`src/rtl/neuron_argmax_collector.sv`:
```
// Post-adder-tree collector: valid-tag delay line, ReLU/rescale/saturate, per-frame argmax.
// Optional macro NAC_SAT_STICKY_EN adds the sat_seen per-frame saturation flag.
module neuron_argmax_collector #(
  parameter int DATA_W     = 26,
  parameter int TREE_LAT   = 15,
  parameter int N_NEURONS  = 10,
  parameter int IDX_W      = 4,
  parameter int FRAC_SHIFT = 8,
  parameter int OUT_W      = 16
) (
  input  logic              clk,
  input  logic              GlobalReset,
  input  logic              tree_issue,
  input  logic [DATA_W-1:0] sum_in,
  output logic              act_valid,
  output logic [OUT_W-1:0]  act_data,
  output logic [IDX_W-1:0]  act_idx,
  output logic              class_valid,
  output logic [IDX_W-1:0]  class_idx,
  output logic [OUT_W-1:0]  class_score,
  output logic              busy
`ifdef NAC_SAT_STICKY_EN
  ,
  output logic              sat_seen
`endif
);

  typedef enum logic [1:0] {IDLE, ACC, REPORT} state_t;

  state_t              state, state_nxt;
  logic [TREE_LAT-1:0] tag;
  logic                capture;
  logic [DATA_W-1:0]   shifted;
  logic                sat;
  logic [OUT_W-1:0]    act;
  logic [IDX_W-1:0]    cnt, cur_idx;
  logic                first, last;
  logic [OUT_W-1:0]    max_val, max_nxt;
  logic [IDX_W-1:0]    max_idx, max_idx_nxt;

  // The tree carries no valid, so the issue strobe is aged alongside it.
  assign capture = tag[TREE_LAT-1];

  // Only consulted for non-negative sums, so a logical shift equals the arithmetic one.
  always_comb begin
    // NOTE: every combinational output gets a default first so no latch is inferred.
    shifted = sum_in >> FRAC_SHIFT;
    sat     = 1'b0;
    act     = '0;
    if (!sum_in[DATA_W-1]) begin
      sat = |shifted[DATA_W-1:OUT_W];
      act = sat ? '1 : shifted[OUT_W-1:0];
    end
  end

  // A capture outside ACC (IDLE or REPORT) always opens a new frame at index 0.
  always_comb begin
    first       = (state != ACC);
    cur_idx     = first ? '0 : cnt;
    last        = (cur_idx == IDX_W'(N_NEURONS - 1));
    max_nxt     = max_val;
    max_idx_nxt = max_idx;
    state_nxt   = state;
    if (capture && (first || act > max_val)) begin
      max_nxt     = act;
      max_idx_nxt = cur_idx;
    end
    if (capture)
      state_nxt = last ? REPORT : ACC;
    else if (state == REPORT)
      state_nxt = IDLE;
  end

  // The tag line is cleared on reset so in-flight sums from an aborted frame are discarded.
  always_ff @(posedge clk) begin
    if (GlobalReset) begin
      tag         <= '0;
      state       <= IDLE;
      cnt         <= '0;
      max_val     <= '0;
      max_idx     <= '0;
      act_valid   <= 1'b0;
      act_data    <= '0;
      act_idx     <= '0;
      class_idx   <= '0;
      class_score <= '0;
`ifdef NAC_SAT_STICKY_EN
      sat_seen    <= 1'b0;
`endif
    end else begin
      // NOTE: non-blocking assignments so every register samples pre-edge values.
      tag       <= {tag[TREE_LAT-2:0], tree_issue};
      state     <= state_nxt;
      act_valid <= capture;
      if (capture) begin
        act_data <= act;
        act_idx  <= cur_idx;
        cnt      <= cur_idx + 1'b1;
        max_val  <= max_nxt;
        max_idx  <= max_idx_nxt;
`ifdef NAC_SAT_STICKY_EN
        sat_seen <= first ? sat : (sat_seen | sat);
`endif
        if (last) begin
          class_idx   <= max_idx_nxt;
          class_score <= max_nxt;
        end
      end
    end
  end

  assign class_valid = (state == REPORT);
  assign busy        = (state == ACC) || (|tag);

endmodule

```
`config.mk`:
```
export PLATFORM = asap7
export DESIGN_NAME = neuron_argmax_collector
export DESIGN_NICKNAME = d
export VERILOG_FILES = /design/src/rtl/neuron_argmax_collector.sv
export SDC_FILE = /design/constraint.sdc
export NUM_CORES = 1
export LEC_CHECK = 0
export ABC_AREA = 1
export ABC_CLOCK_PERIOD_IN_PS = 1630
export BUFFER_PORTS_ARGS = -buffer_cell BUFx2_ASAP7_75t_R
export CAP_MARGIN = 20
export CORE_MARGIN = 1.2
export CORE_UTILIZATION = 25
export CORNER = WC
export CTS_BUF_LIST = BUFx4_ASAP7_75t_R
export DETAILED_ROUTE_END_ITERATION = 16
export GPL_ROUTABILITY_DRIVEN = 0
export PLACE_DENSITY = 0.4
export SYNTH_ARGS = -nofsm -noshare
export SYNTH_HDL_FRONTEND = slang
export SYNTH_SLANG_ARGS = --single-unit
```
`constraint.sdc`:
```
# times in ps, capacitances in fF
create_clock -name clk -period 1630 [get_ports clk]
set_input_delay 326 -clock clk [delete_from_list [all_inputs] [get_ports clk]]
set_output_delay 326 -clock clk [all_outputs]
set_load 3 [all_outputs]
```
# After elaboration in Yosys (flattened, before gate mapping)
# Cells that the tools add are included.
# totals
regBits	82
in_bits	29
word_cells	31
# classes
n_addsub	1
n_lt_le_gt_ge	1
n_eq_ne	4
mux	8
reduce_logical	7
# ops
cell	count
2-to-1 mux 16 bit	3
greater-than comparator 16 bit	1
OR reduction 15 bit	1
2-to-1 mux 4 bit	2
2-to-1 mux 2 bit	3
adder 4 x 1 -> 4 bit (second input constant)	1
equality test 4 bit (second input constant)	1
equality test 2 x 1 -> 1 bit (second input constant)	1
equality test 2 bit (second input constant)	1
logical OR 1 bit	2
inequality test 2 x 1 -> 1 bit (second input constant)	1
AND reduction 2 bit	1
nonzero test 2 bit	1
OR reduction 2 bit	1
logical AND 1 bit	1

# Longest topological paths before layout
# Gate-level depths: netlist of the first run.
# depth
ltp_word	7
mapped_depth	16
mapped_depth_nobuf	13

# Least setup slack after synthesis of the first run
# No wires, ideal clock.
# synth_path
path_kind	input-to-reg
start	input port sum_in[24]
end	register max_val[13]
setup_time_ps	10.9
arrival_ps	821.0
required_time_ps	1619.1
path_slack_ps	798.1
cell_stages	15
cell_sequence	BUFx12f -> BUFx12f -> OAI21x1 -> NAND2x1 -> NAND2x1 -> NOR2x1 -> NAND2x2 -> NOR2x2 -> NAND3x1 -> OAI21x1 -> AOI21x1 -> BUFx12f -> NAND2x1 -> NAND2x2 -> NOR2x1
# synth_between
elab_chain_cells	7
# synth_lines
element	line_no	source
start, declared	14	input logic [DATA_W-1:0] sum_in,
OR reduction 2 bit *	51	sat = |shifted[DATA_W-1:OUT_W];
2-to-1 mux 16 bit *	52	act = sat ? '1 : shifted[OUT_W-1:0];
2-to-1 mux 16 bit *	50	if (!sum_in[DATA_W-1]) begin
greater-than comparator 16 bit	64	if (capture && (first || act > max_val)) begin
logical OR 1 bit	64	
logical AND 1 bit	64	
2-to-1 mux 16 bit *	64	
end signal, assigned	99	max_val <= max_nxt;
end, declared	38	logic [OUT_W-1:0] max_val, max_nxt;
# Every way passes the cells marked *; elsewhere a longest branch is shown, timed or not.
# A chain may end at the register's enable or synchronous reset.

# Worst setup path after layout of the first run
# Same ends and word-level chain as after synthesis.

==> results.json, run 1 <==
{
  "yosys_warnings": 1,
  "finalWirelength_mm": 1.31,
  "max_freq_mhz": 1130,
  "drc": 0,
  "cpMaxStageDelayCell": "BUFx2",
  "synthesis.nets": 568,
  "max_stage_delay_ps": 119,
  "start_kind": "input port",
  "routedWlPerCell_um": 1.86,
  "globalRouteOverflowTotal": 0,
  "synthToLayoutAreaGrowth_pct": 10.2,
  "layout_min_cycle_time_ps": 888,
  "cp.required_ps": 1718,
  "finalCritPeriodShare_pct": 54.5,
  "die_w_um": 18.7,
  "dp_cells": 688,
  "synthCells": 539,
  "post_drt_via_cell_ratio": 5.86,
  "yosys-top-cells-area": "DFFHQNx1, NAND2x1, NOR2x1",
  "synth_common_cells": "INVx1, DFFHQNx1, NAND2x1",
  "grt_pass1_vias": 3911,
  "drive_above_1_share_pct": 27.0,
  "chipHeight_um": 18.7,
  "synth.distinct_cells": 25,
  "synth-main-ff-cell": "DFFHQNx1",
  "vias": 4123,
  "postRouteAntennaNets": 0,
  "status": "finished clean",
  "post_cts_resized": 0,
  "clock-sinks": 82,
  "io_buffers": 63,
  "cts_root_buffer": "BUFx4",
  "final_area_um2": 73.2,
  "synth_area_um2": 66.5,
  "clk_pin_slew_ps": 43,
  "dp_hpwl_mm": 1.01,
  "rsz0062_at_grt": "no",
  "grt_max_degree": 37,
  "antenna_cells": 0,
  "hold_viol_final": 0,
  "tns_ps": 0,
  "cts_buffers": 9,
  "grt_pass1_wl_mm": 2.03,
  "worst_ep_arrival_time_ps": 976,
  "cap_viol_max_count": 0,
  "track_usage_pct": 4.65,
  "clk_path_buf_depth": 2,
  "clk_latency_ps": 97,
  "firstDrtPassIters": 3,
  "htreeDepth": 3,
  "synth_most_common_cell": "INVx1",
  "setup_viol": 0,
  "fp.coreArea_um2": 259,
  "worstMarginPinSlew_ps": 235,
  "cts_hold_buf": 0,
  "cts_setup_buffers": 0,
  "synth_area_leader_cell": "DFFHQNx1",
  "powerDensity_nw_per_um2": 1160,
  "slew_headroom_pct": 26.5,
  "start_util_pct": 25.7,
  "skew_ps": 7.30,
  "fill_cells": 1254,
  "cp-end-kind": "flop",
  "num_rows": 59,
  "async_reset_ff_share_pct": 0,
  "critical_path_class": "input port to flop",
  "synth_seq_cells": 82,
  "seq_area_frac_synth_pct": 36.0,
  "tritoncts": "done",
  "placed_area_um2": 71.5,
  "post-route-util_pct": 28.3,
  "p_leak_nw": 902,
  "synth.avg_cell_area_um2": 0.123,
  "hold_class": "flop to flop",
  "ir_worst_vdd_mv": 0.322,
  "hold_ws_ps": 72.5,
  "synth_top_area_share_pct": 36.0,
  "path_cells": "BUFx2 -> OAI21x1 -> XOR2x2 -> NOR2x1 -> NAND2x2 -> NOR2x2 -> NAND3x1 -> OAI21x1 -> AOI21x1 -> BUFx2 -> NAND2x1 -> NAND2x2 -> NOR2x1",
  "fin_nets": 610,
  "maxSlewViolCount": 0,
  "final_cells": 704,
  "die_area_um2": 350,
  "num_io_pins": 72,
  "initialDrtViolationCount": 47,
  "critPathMaxFanout": 18
}
==> stage by stage <==
stage / worst slack (ps) / total power, mW
final: 742 / 0.0848
after floorplan: 798 / 0.0575
after global routing: 716 / 0.0877
after detailed placement: 639 / 0.0588
after global placement: 642 / 0.0588
after CTS: 742 / 0.0860
==> power breakdown <==
part | switching [mW] | internal [mW] | leakage, nW | total [mW]
combinational | 0.00601 | 0.00314 | 670 | 0.00982
sequential | 0.0000600 | 0.0466 | 206 | 0.0468
clock | 0.0183 | 0.00975 | 25.6 | 0.0281
==> state kept, by name, indices dropped and copies added, names as in the netlist <==
name and cells:
act_data 16, class_score 16, max_val 16, tag 15
act_idx 4, class_idx 4, cnt 4, max_idx 4
state 2, act_valid 1
==> placed cells by master (no fill, tap or decap) <==
| cell type | synthesis | routed |
|---|---|---|
| XNOR2x2 | 3 | 3 |
| AND3x1 | 7 | 7 |
| OR4x1 | 1 | 1 |
| INVx4 | 1 | 4 |
| NOR2x1 | 71 | 71 |
| INVx2 | 0 | 2 |
| NAND2x2 | 20 | 20 |
| BUFx3 | 0 | 1 |
| INVx6 | 0 | 1 |
| OA21x2 | 14 | 14 |
| OR3x1 | 2 | 2 |
| OAI22x1 | 4 | 4 |
| XOR2x2 | 15 | 15 |
| AND4x1 | 1 | 1 |
| OA211x2 | 14 | 14 |
| NAND3x1 | 5 | 5 |
| AO21x1 | 24 | 24 |
| AND2x2 | 4 | 4 |
| NAND2x1 | 76 | 76 |
| AOI21x1 | 40 | 40 |
| INVx5 | 0 | 1 |
| AOI22x1 | 4 | 4 |
| NOR2x2 | 1 | 1 |
| OAI21x1 | 27 | 27 |
| BUFx2 | 34 | 68 |
| BUFx4 | 0 | 9 |
| DFFHQNx1 | 82 | 82 |
| INVx1 | 83 | 82 |
| AND5x1 | 2 | 2 |
| CKINVDCx5p33 | 0 | 1 |
==> layout make-up <==
type / instances / area, um^2 / area share [%]
clock buffer: 9 / 0.919 / 1.25
inverter: 84 / 3.73 / 5.10
timing repair buffer: 69 / 5.04 / 6.89
sequential: 82 / 23.9 / 32.6
tap: 118 / 3.44 / 4.70
clock inverter: 7 / 0.860 / 1.17
multi-input combinational: 335 / 35.3 / 48.2
==> cell families after synthesis <==
kind of cell	after synthesis	synth area share, %
simple gates	190	27.5
xor+xnor	18	4.34
buf+inv	122	10.9
compound gates	127	21.3
flops	82	36.0
==> layer usage <==
layer	global-route usage [%]	wire (um)	share of wire, %	vias up
M7	0	0	0	-
M6	0	0	0	0
M5	2.03	55	4.2	0
M4	1.60	90	6.9	42
M3	7.66	523	40	118
M2	11.8	642	49	2208
M1	-	-	-	1755
==> critical path: cells and delay by family <==
kind | cells | cell delay, ps
AO/OA/AOI/OAI | 3 | 145
XOR/XNOR | 1 | 68
buffers and inverters | 2 | 200
AND/OR/NAND/NOR | 7 | 220
==> worst paths after layout <==
kind	start	endpoint	slack, ps	depth (start not counted)
setup / recovery	sum_in[24]	max_val[13]$_SDFFE_PP0P_	742	13
hold / removal	tag[0]$_SDFF_PP0_	tag[1]$_SDFF_PP0_	72	1
setup reg to reg	state[1]$_SDFFE_PP0P_	class_score[14]$_SDFFE_PP0P_	971	9
hold reg to reg	tag[0]$_SDFF_PP0_	tag[1]$_SDFF_PP0_	72	1
Note: power is estimated with default switching activity, not from simulation.
==> inputs of run 2 (changes only) <==
--- a/config.mk
+++ b/config.mk
@@ -5,8 +5,8 @@
 export SDC_FILE = /design/constraint.sdc
 export NUM_CORES = 1
 export LEC_CHECK = 0
-export ABC_AREA = 1
-export ABC_CLOCK_PERIOD_IN_PS = 1630
+export ABC_AREA = 0
+export ABC_CLOCK_PERIOD_IN_PS = 745
 export BUFFER_PORTS_ARGS = -buffer_cell BUFx2_ASAP7_75t_R
 export CAP_MARGIN = 20
 export CORE_MARGIN = 1.2
@@ -15,7 +15,7 @@
 export CTS_BUF_LIST = BUFx4_ASAP7_75t_R
 export DETAILED_ROUTE_END_ITERATION = 16
 export GPL_ROUTABILITY_DRIVEN = 0
-export PLACE_DENSITY = 0.4
+export PLACE_DENSITY = 0.42
 export SYNTH_ARGS = -nofsm -noshare
 export SYNTH_HDL_FRONTEND = slang
 export SYNTH_SLANG_ARGS = --single-unit
==> constraint.sdc (replaced) <==
# times in ps, capacitances in fF
create_clock -name clk -period 745 [get_ports clk]
set_input_delay 149 -clock clk [delete_from_list [all_inputs] [get_ports clk]]
set_output_delay 149 -clock clk [all_outputs]
set_load 3 [all_outputs]
==> results.json, run 2 <==
{
  "critPathMaxFanout": 17,
  "finalWirelength_mm": 1.49,
  "cap_viol_max_count": 0,
  "setup_viol": 0,
  "synth.avg_cell_area_um2": 0.129,
  "antenna_cells": 0,
  "hold_class": "flop to flop",
  "chipHeight_um": 18.5,
  "worst_ep_arrival_time_ps": 718,
  "cts_hold_buf": 0,
  "io_buffers": 63,
  "postRouteAntennaNets": 0,
  "synth_most_common_cell": "DFFHQNx1",
  "synth-main-ff-cell": "DFFHQNx1",
  "slew_headroom_pct": 28.5,
  "final_cell_mix": "DFFHQNx1, INVx1, OA21x2",
  "synthToLayoutAreaGrowth_pct": 11.9,
  "cts_buffers": 9,
  "reg_top3": "act_data x16, class_score x16, max_val x16",
  "grt_pass1_vias": 4220,
  "die_w_um": 18.5,
  "reg2reg_from": "tag[14]$_SDFF_PP0_",
  "post_drt_via_cell_ratio": 6.64,
  "start_kind": "input port",
  "p_leak_nw": 999,
  "dp_hpwl_mm": 1.06,
  "htreeDepth": 3,
  "cp-end-kind": "flop",
  "cp.required_ps": 818,
  "ir_worst_vdd_mv": 0.918,
  "globalRouteOverflowTotal": 0,
  "drc": 0,
  "layout_min_cycle_time_ps": 644,
  "synth.distinct_cells": 40,
  "yosys-top-cells-area": "DFFHQNx1, OA21x2, OA31x2",
  "start_util_pct": 25.8,
  "grt_pass1_wl_mm": 2.27,
  "async_reset_ff_share_pct": 0,
  "grtUsagem4_pct": 1.85,
  "worstMarginPinSlew_ps": 229,
  "max_freq_mhz": 1550,
  "routedWlPerCell_um": 2.19,
  "synth_area_leader_cell": "DFFHQNx1",
  "fill_cells": 1192,
  "cts_setup_buffers": 0,
  "critical_path_class": "input port to flop",
  "synthesis.nets": 531,
  "num_rows": 58,
  "synth_common_cells": "DFFHQNx1, INVx1, OA21x2",
  "synthCells": 502,
  "m2_usage_pct": 12.3,
  "post_cts_resized": 0,
  "cts_root_buffer": "BUFx4",
  "fin_nets": 585,
  "clk_path_buf_depth": 2,
  "clk_latency_ps": 98,
  "seq_area_frac_synth_pct": 37.1,
  "vias": 4497,
  "rsz0062_at_grt": "no",
  "powerDensity_nw_per_um2": 2490,
  "die_area_um2": 341,
  "status": "finished clean",
  "worstHoldStart": "tag[13]$_SDFF_PP0_",
  "num_io_pins": 72,
  "m3_usage_pct": 10.1,
  "hold_viol_final": 0,
  "track_usage_pct": 5.28,
  "holdPathStages": 1,
  "rrSetupSlack_ps": 180,
  "busiest_layer": "M2",
  "synth_area_um2": 64.5,
  "yosys_warnings": 1,
  "firstDrtPassIters": 4,
  "drive_above_1_share_pct": 44.9,
  "r2r_cells": 9,
  "post-route-util_pct": 28.9,
  "skew_ps": 7.77,
  "synth_top_area_share_pct": 37.1,
  "min_to": "tag[14]$_SDFF_PP0_",
  "maxSlewViolCount": 0,
  "initialDrtViolationCount": 73,
  "tritoncts": "done",
  "clk_pin_slew_ps": 39,
  "synth_seq_cells": 82,
  "fp.coreArea_um2": 250,
  "clock-sinks": 82,
  "reg2reg_to": "class_idx[3]$_SDFFE_PP0P_",
  "layout_commonest_cell": "DFFHQNx1",
  "finalCritPeriodShare_pct": 86.5,
  "grt_max_degree": 40,
  "tns_ps": 0
}
==> run 2: cell count changes after synthesis, sizes merged, moves of 17 or more <==
| cell | delta |
|---|---|
| OA21 | +60 |
| AND2 | +25 |
| OA31 | +17 |
| NAND2 | -88 |
| OAI21 | -23 |
| NOR2 | -37 |
| AOI21 | -18 |
==> run 2: how the worst max path moves through the flow <==
stage               startpoint                      endpoint  slack [ps]  cells past startpoint
finish              sum_in[24]   class_score[6]$_SDFFE_PP0P_         101                     11
global placement    sum_in[24]   class_score[6]$_SDFFE_PP0P_           4                     11
floorplan           sum_in[24]  class_score[11]$_SDFFE_PP0P_         136                     11
CTS                 sum_in[24]   class_score[7]$_SDFFE_PP0P_         105                     11
detailed placement  sum_in[24]   class_score[8]$_SDFFE_PP0P_        0.01                     11
global route        sum_in[24]   class_score[7]$_SDFFE_PP0P_          89                     11
==> run 2: routing by layer <==
layer | routed length (um) | part of all wire [%] | vias up
M6 | 0 | 0 | 0
M5 | 46 | 3.1 | 0
M2 | 655 | 44 | 2441
M1 | - | - | 1817
M7 | 0 | 0 | -
M3 | 686 | 46 | 193
M4 | 96 | 6.5 | 46
==> run 2: where the power goes <==
group | internal [mW] | total [mW] | leakage, nW | switching [mW]
clock | 0.0221 | 0.0602 | 24.6 | 0.0381
sequential | 0.102 | 0.102 | 206 | 0.000129
combinational | 0.00658 | 0.0173 | 768 | 0.00997
==> run 2: kinds of logic (layout without fill, tap and decap cells) <==
| logic type | Yosys count | in the layout | synth area share (%) |
|---|---|---|---|
| compound gates | 182 | 182 | 34.3 |
| flops | 82 | 82 | 37.1 |
| buf+inv | 113 | 172 | 10.4 |
| xor+xnor | 3 | 3 | 0.768 |
| simple gates | 120 | 120 | 17.1 |
| fa+ha+maj | 2 | 2 | 0.407 |
==> run 2: through the flow <==
step	setup WS (ps)	power, mW	std cells	hold slack [ps]	area [um^2]
final	101	0.180	677	74.0	72.2
after global routing	89.0	0.186	677	70.4	72.2
after CTS	105	0.182	677	74.1	72.2
after detailed placement	0.0123	0.124	661	78.7	70.7
after global placement	3.50	0.124	661	78.1	70.7
after floorplan	136	0.121	502	76.1	64.5
==> run 2: critical path, stage by stage <==
cell and delay [ps]:
BUFx2 66, BUFx3 70, NOR2x2 27, OA21x2 38
OR4x1 75, AO211x2 44, OR4x1 65, OAI21x1 24
BUFx2 63, OA21x2 49, OA31x2 39
==> run 2: final cells by class <==
type | instances | area [um^2] | share of cell area (%)
Sequential cell | 82 | 23.9 | 33.1
Tap cell | 116 | 3.38 | 4.68
Timing Repair Buffer | 80 | 6.14 | 8.50
Clock inverter | 6 | 0.510 | 0.707
Multi-Input combinational cell | 307 | 33.9 | 46.9
Inverter | 76 | 3.34 | 4.62
Clock buffer | 10 | 1.02 | 1.41
==> inputs of run 3 (changes only) <==
==> constraint.sdc (replaced) <==
# times in ps, capacitances in fF
create_clock -name clk -period 745 [get_ports clk]
set_input_delay 111.75 -clock clk [delete_from_list [all_inputs] [get_ports clk]]
set_output_delay 111.75 -clock clk [all_outputs]
set_load 3 [all_outputs]
==> results.json, run 3 (synthesis results as in run 2) <==
{
  "status": "finished clean",
  "routedWlPerCell_um": 2.22,
  "clk_pin_slew_ps": 36,
  "post_drt_via_cell_ratio": 6.71,
  "worst_ep_arrival_time_ps": 686,
  "r2r_cells": 8,
  "pwr-share-seq_pct": 57.4,
  "tns_ps": 0,
  "drc": 0,
  "cap_viol_max_count": 0,
  "setup_viol": 0,
  "p_sw_share_pct": 25.9,
  "start_kind": "input port",
  "cp.required_ps": 817,
  "track_usage_pct": 5.28,
  "dpl_worst_slack_ps": 32.8,
  "firstDrtPassIters": 4,
  "clock-sinks": 82,
  "die_area_um2": 341,
  "skew_ps": 7.36,
  "holdPathStages": 2,
  "rsz0062_at_grt": "no",
  "synthToLayoutAreaGrowth_pct": 11.2,
  "cts_hold_buf": 0,
  "grt_pass1_vias": 4189,
  "hold_viol_final": 0,
  "critPathMaxFanout": 22,
  "crit_cells": 10,
  "vias": 4515,
  "initialDrtViolationCount": 86,
  "start_util_pct": 25.8,
  "max_stage_delay_ps": 104,
  "ir_worst_vdd_mv": 0.906,
  "path_delay_family": "compound AO/OA/AOI/OAI gates",
  "slew_headroom_pct": 29.2,
  "globalRouteOverflowTotal": 0,
  "max_freq_mhz": 1630,
  "final_cell_mix": "DFFHQNx1, INVx1, OA21x2",
  "path_cells": "BUFx2 -> BUFx2 -> OAI21x1 -> OA21x2 -> OR5x1 -> AND2x2 -> AOI221x1 -> OA31x2 -> OA21x2 -> OA31x2",
  "num_rows": 58,
  "drive_above_1_share_pct": 44.5,
  "p_comb_share_pct": 9.4,
  "layout_min_cycle_time_ps": 614,
  "post_cts_resized": 0,
  "clk_path_buf_depth": 2,
  "die_w_um": 18.5,
  "pwr-share-clk_pct": 33.2,
  "tritoncts": "done",
  "p_leak_nw": 984,
  "switching_power_mw": 0.0462,
  "finalCritPeriodShare_pct": 82.4,
  "clk_latency_ps": 95,
  "htreeDepth": 3,
  "cp-end-kind": "flop",
  "io_buffers": 63,
  "cts_setup_buffers": 0,
  "cts_buffers": 9,
  "fin_ws_ps": 131,
  "cts_root_buffer": "BUFx4",
  "finalWirelength_mm": 1.49,
  "grt_pass1_wl_mm": 2.27,
  "fill_cells": 1168,
  "postRouteAntennaNets": 0,
  "crit_buf_inv": 2,
  "num_io_pins": 72,
  "fp.coreArea_um2": 250,
  "hold_class": "input port to flop",
  "cpMaxStageDelayCell": "OA31x2",
  "p_int_mw": 0.131,
  "worstMarginPinSlew_ps": 226,
  "chipHeight_um": 18.5,
  "grt_max_degree": 40,
  "fin_nets": 581,
  "antenna_cells": 0,
  "dp_hpwl_mm": 1.04,
  "powerDensity_nw_per_um2": 2490,
  "critical_path_class": "input port to flop",
  "layout_commonest_cell": "DFFHQNx1",
  "reg_top3": "act_data x16, class_score x16, max_val x16",
  "maxSlewViolCount": 0
}
[run 3: changes by cell type in the layout (fill, tap and decap cells not counted), moves of 2 or more]
cell | before | now
BUFx3 | 6 | 3
BUFx6f | 3 | 1
INVx3 | 0 | 3
INVx4 | 2 | 0
[run 3: metrics by stage]
| stage | power [mW] | hold WS [ps] | instance area [um^2] | utilization (%) | instances |
|---|---|---|---|---|---|
| after floorplan | 0.121 | 76.1 | 64.5 | - | 502 |
| after global placement | 0.124 | 77.8 | 70.2 | 28.1 | 657 |
| after detailed placement | 0.124 | 78.7 | 70.2 | 28.1 | 657 |
| after CTS | 0.181 | 39.5 | 71.7 | 28.7 | 673 |
| after global routing | 0.184 | 36.0 | 71.7 | 28.7 | 673 |
| final | 0.179 | 44.8 | 71.7 | 28.7 | 673 |
[run 3: power groups by stage]
| stage | sequential (mW) | clock (mW) | combinational [mW] |
|---|---|---|---|
| 6_report | 0.102 | 0.0593 | 0.0168 |
| 5_1_grt | 0.102 | 0.0641 | 0.0177 |
| 4_1_cts | 0.102 | 0.0614 | 0.0169 |
| 3_5_place_dp | 0.107 | 0 | 0.0168 |
| 3_3_place_gp | 0.107 | 0 | 0.0168 |
| 2_1_floorplan | 0.107 | 0 | 0.0141 |
[run 3: area by class of cell]
cell class	instances	area, um^2	area share [%]
Clock buffer	11	1.12	1.56
Clock inverter	5	0.379	0.528
Inverter	76	3.34	4.65
Multi-Input combinational cell	307	33.9	47.2
Sequential cell	82	23.9	33.3
Tap cell	116	3.38	4.71
Timing Repair Buffer	76	5.70	7.95
[run 3: worst paths after layout]
path,end,start,slack (ps)
setup / recovery,class_score[14]$_SDFFE_PP0P_,sum_in[24],131
hold / removal,tag[0]$_SDFF_PP0_,tree_issue,45
setup reg to reg,class_score[13]$_SDFFE_PP0P_,max_val[6]$_SDFFE_PP0P_,174
hold reg to reg,tag[3]$_SDFF_PP0_,tag[2]$_SDFF_PP0_,72
[run 3: metal layers]
| layer | track usage, % | share of wire (%) | wire (um) | up-vias |
|---|---|---|---|---|
| M3 | 10.2 | 46 | 691 | 189 |
| M7 | 0 | 0 | 0 | - |
| M4 | 1.86 | 6.8 | 101 | 49 |
| M5 | 1.54 | 3.2 | 48 | 0 |
| M6 | 0 | 0 | 0 | 0 |
| M1 | - | - | - | 1809 |
| M2 | 12.1 | 44 | 653 | 2468 |
[run 3: worst register-to-register path, delay by kind of cell (launching register included)]
| family | cells | stage delay, ps |
|---|---|---|
| compound gates | 5 | 259 |
| simple gates | 3 | 177 |
| flops | 1 | 113 |
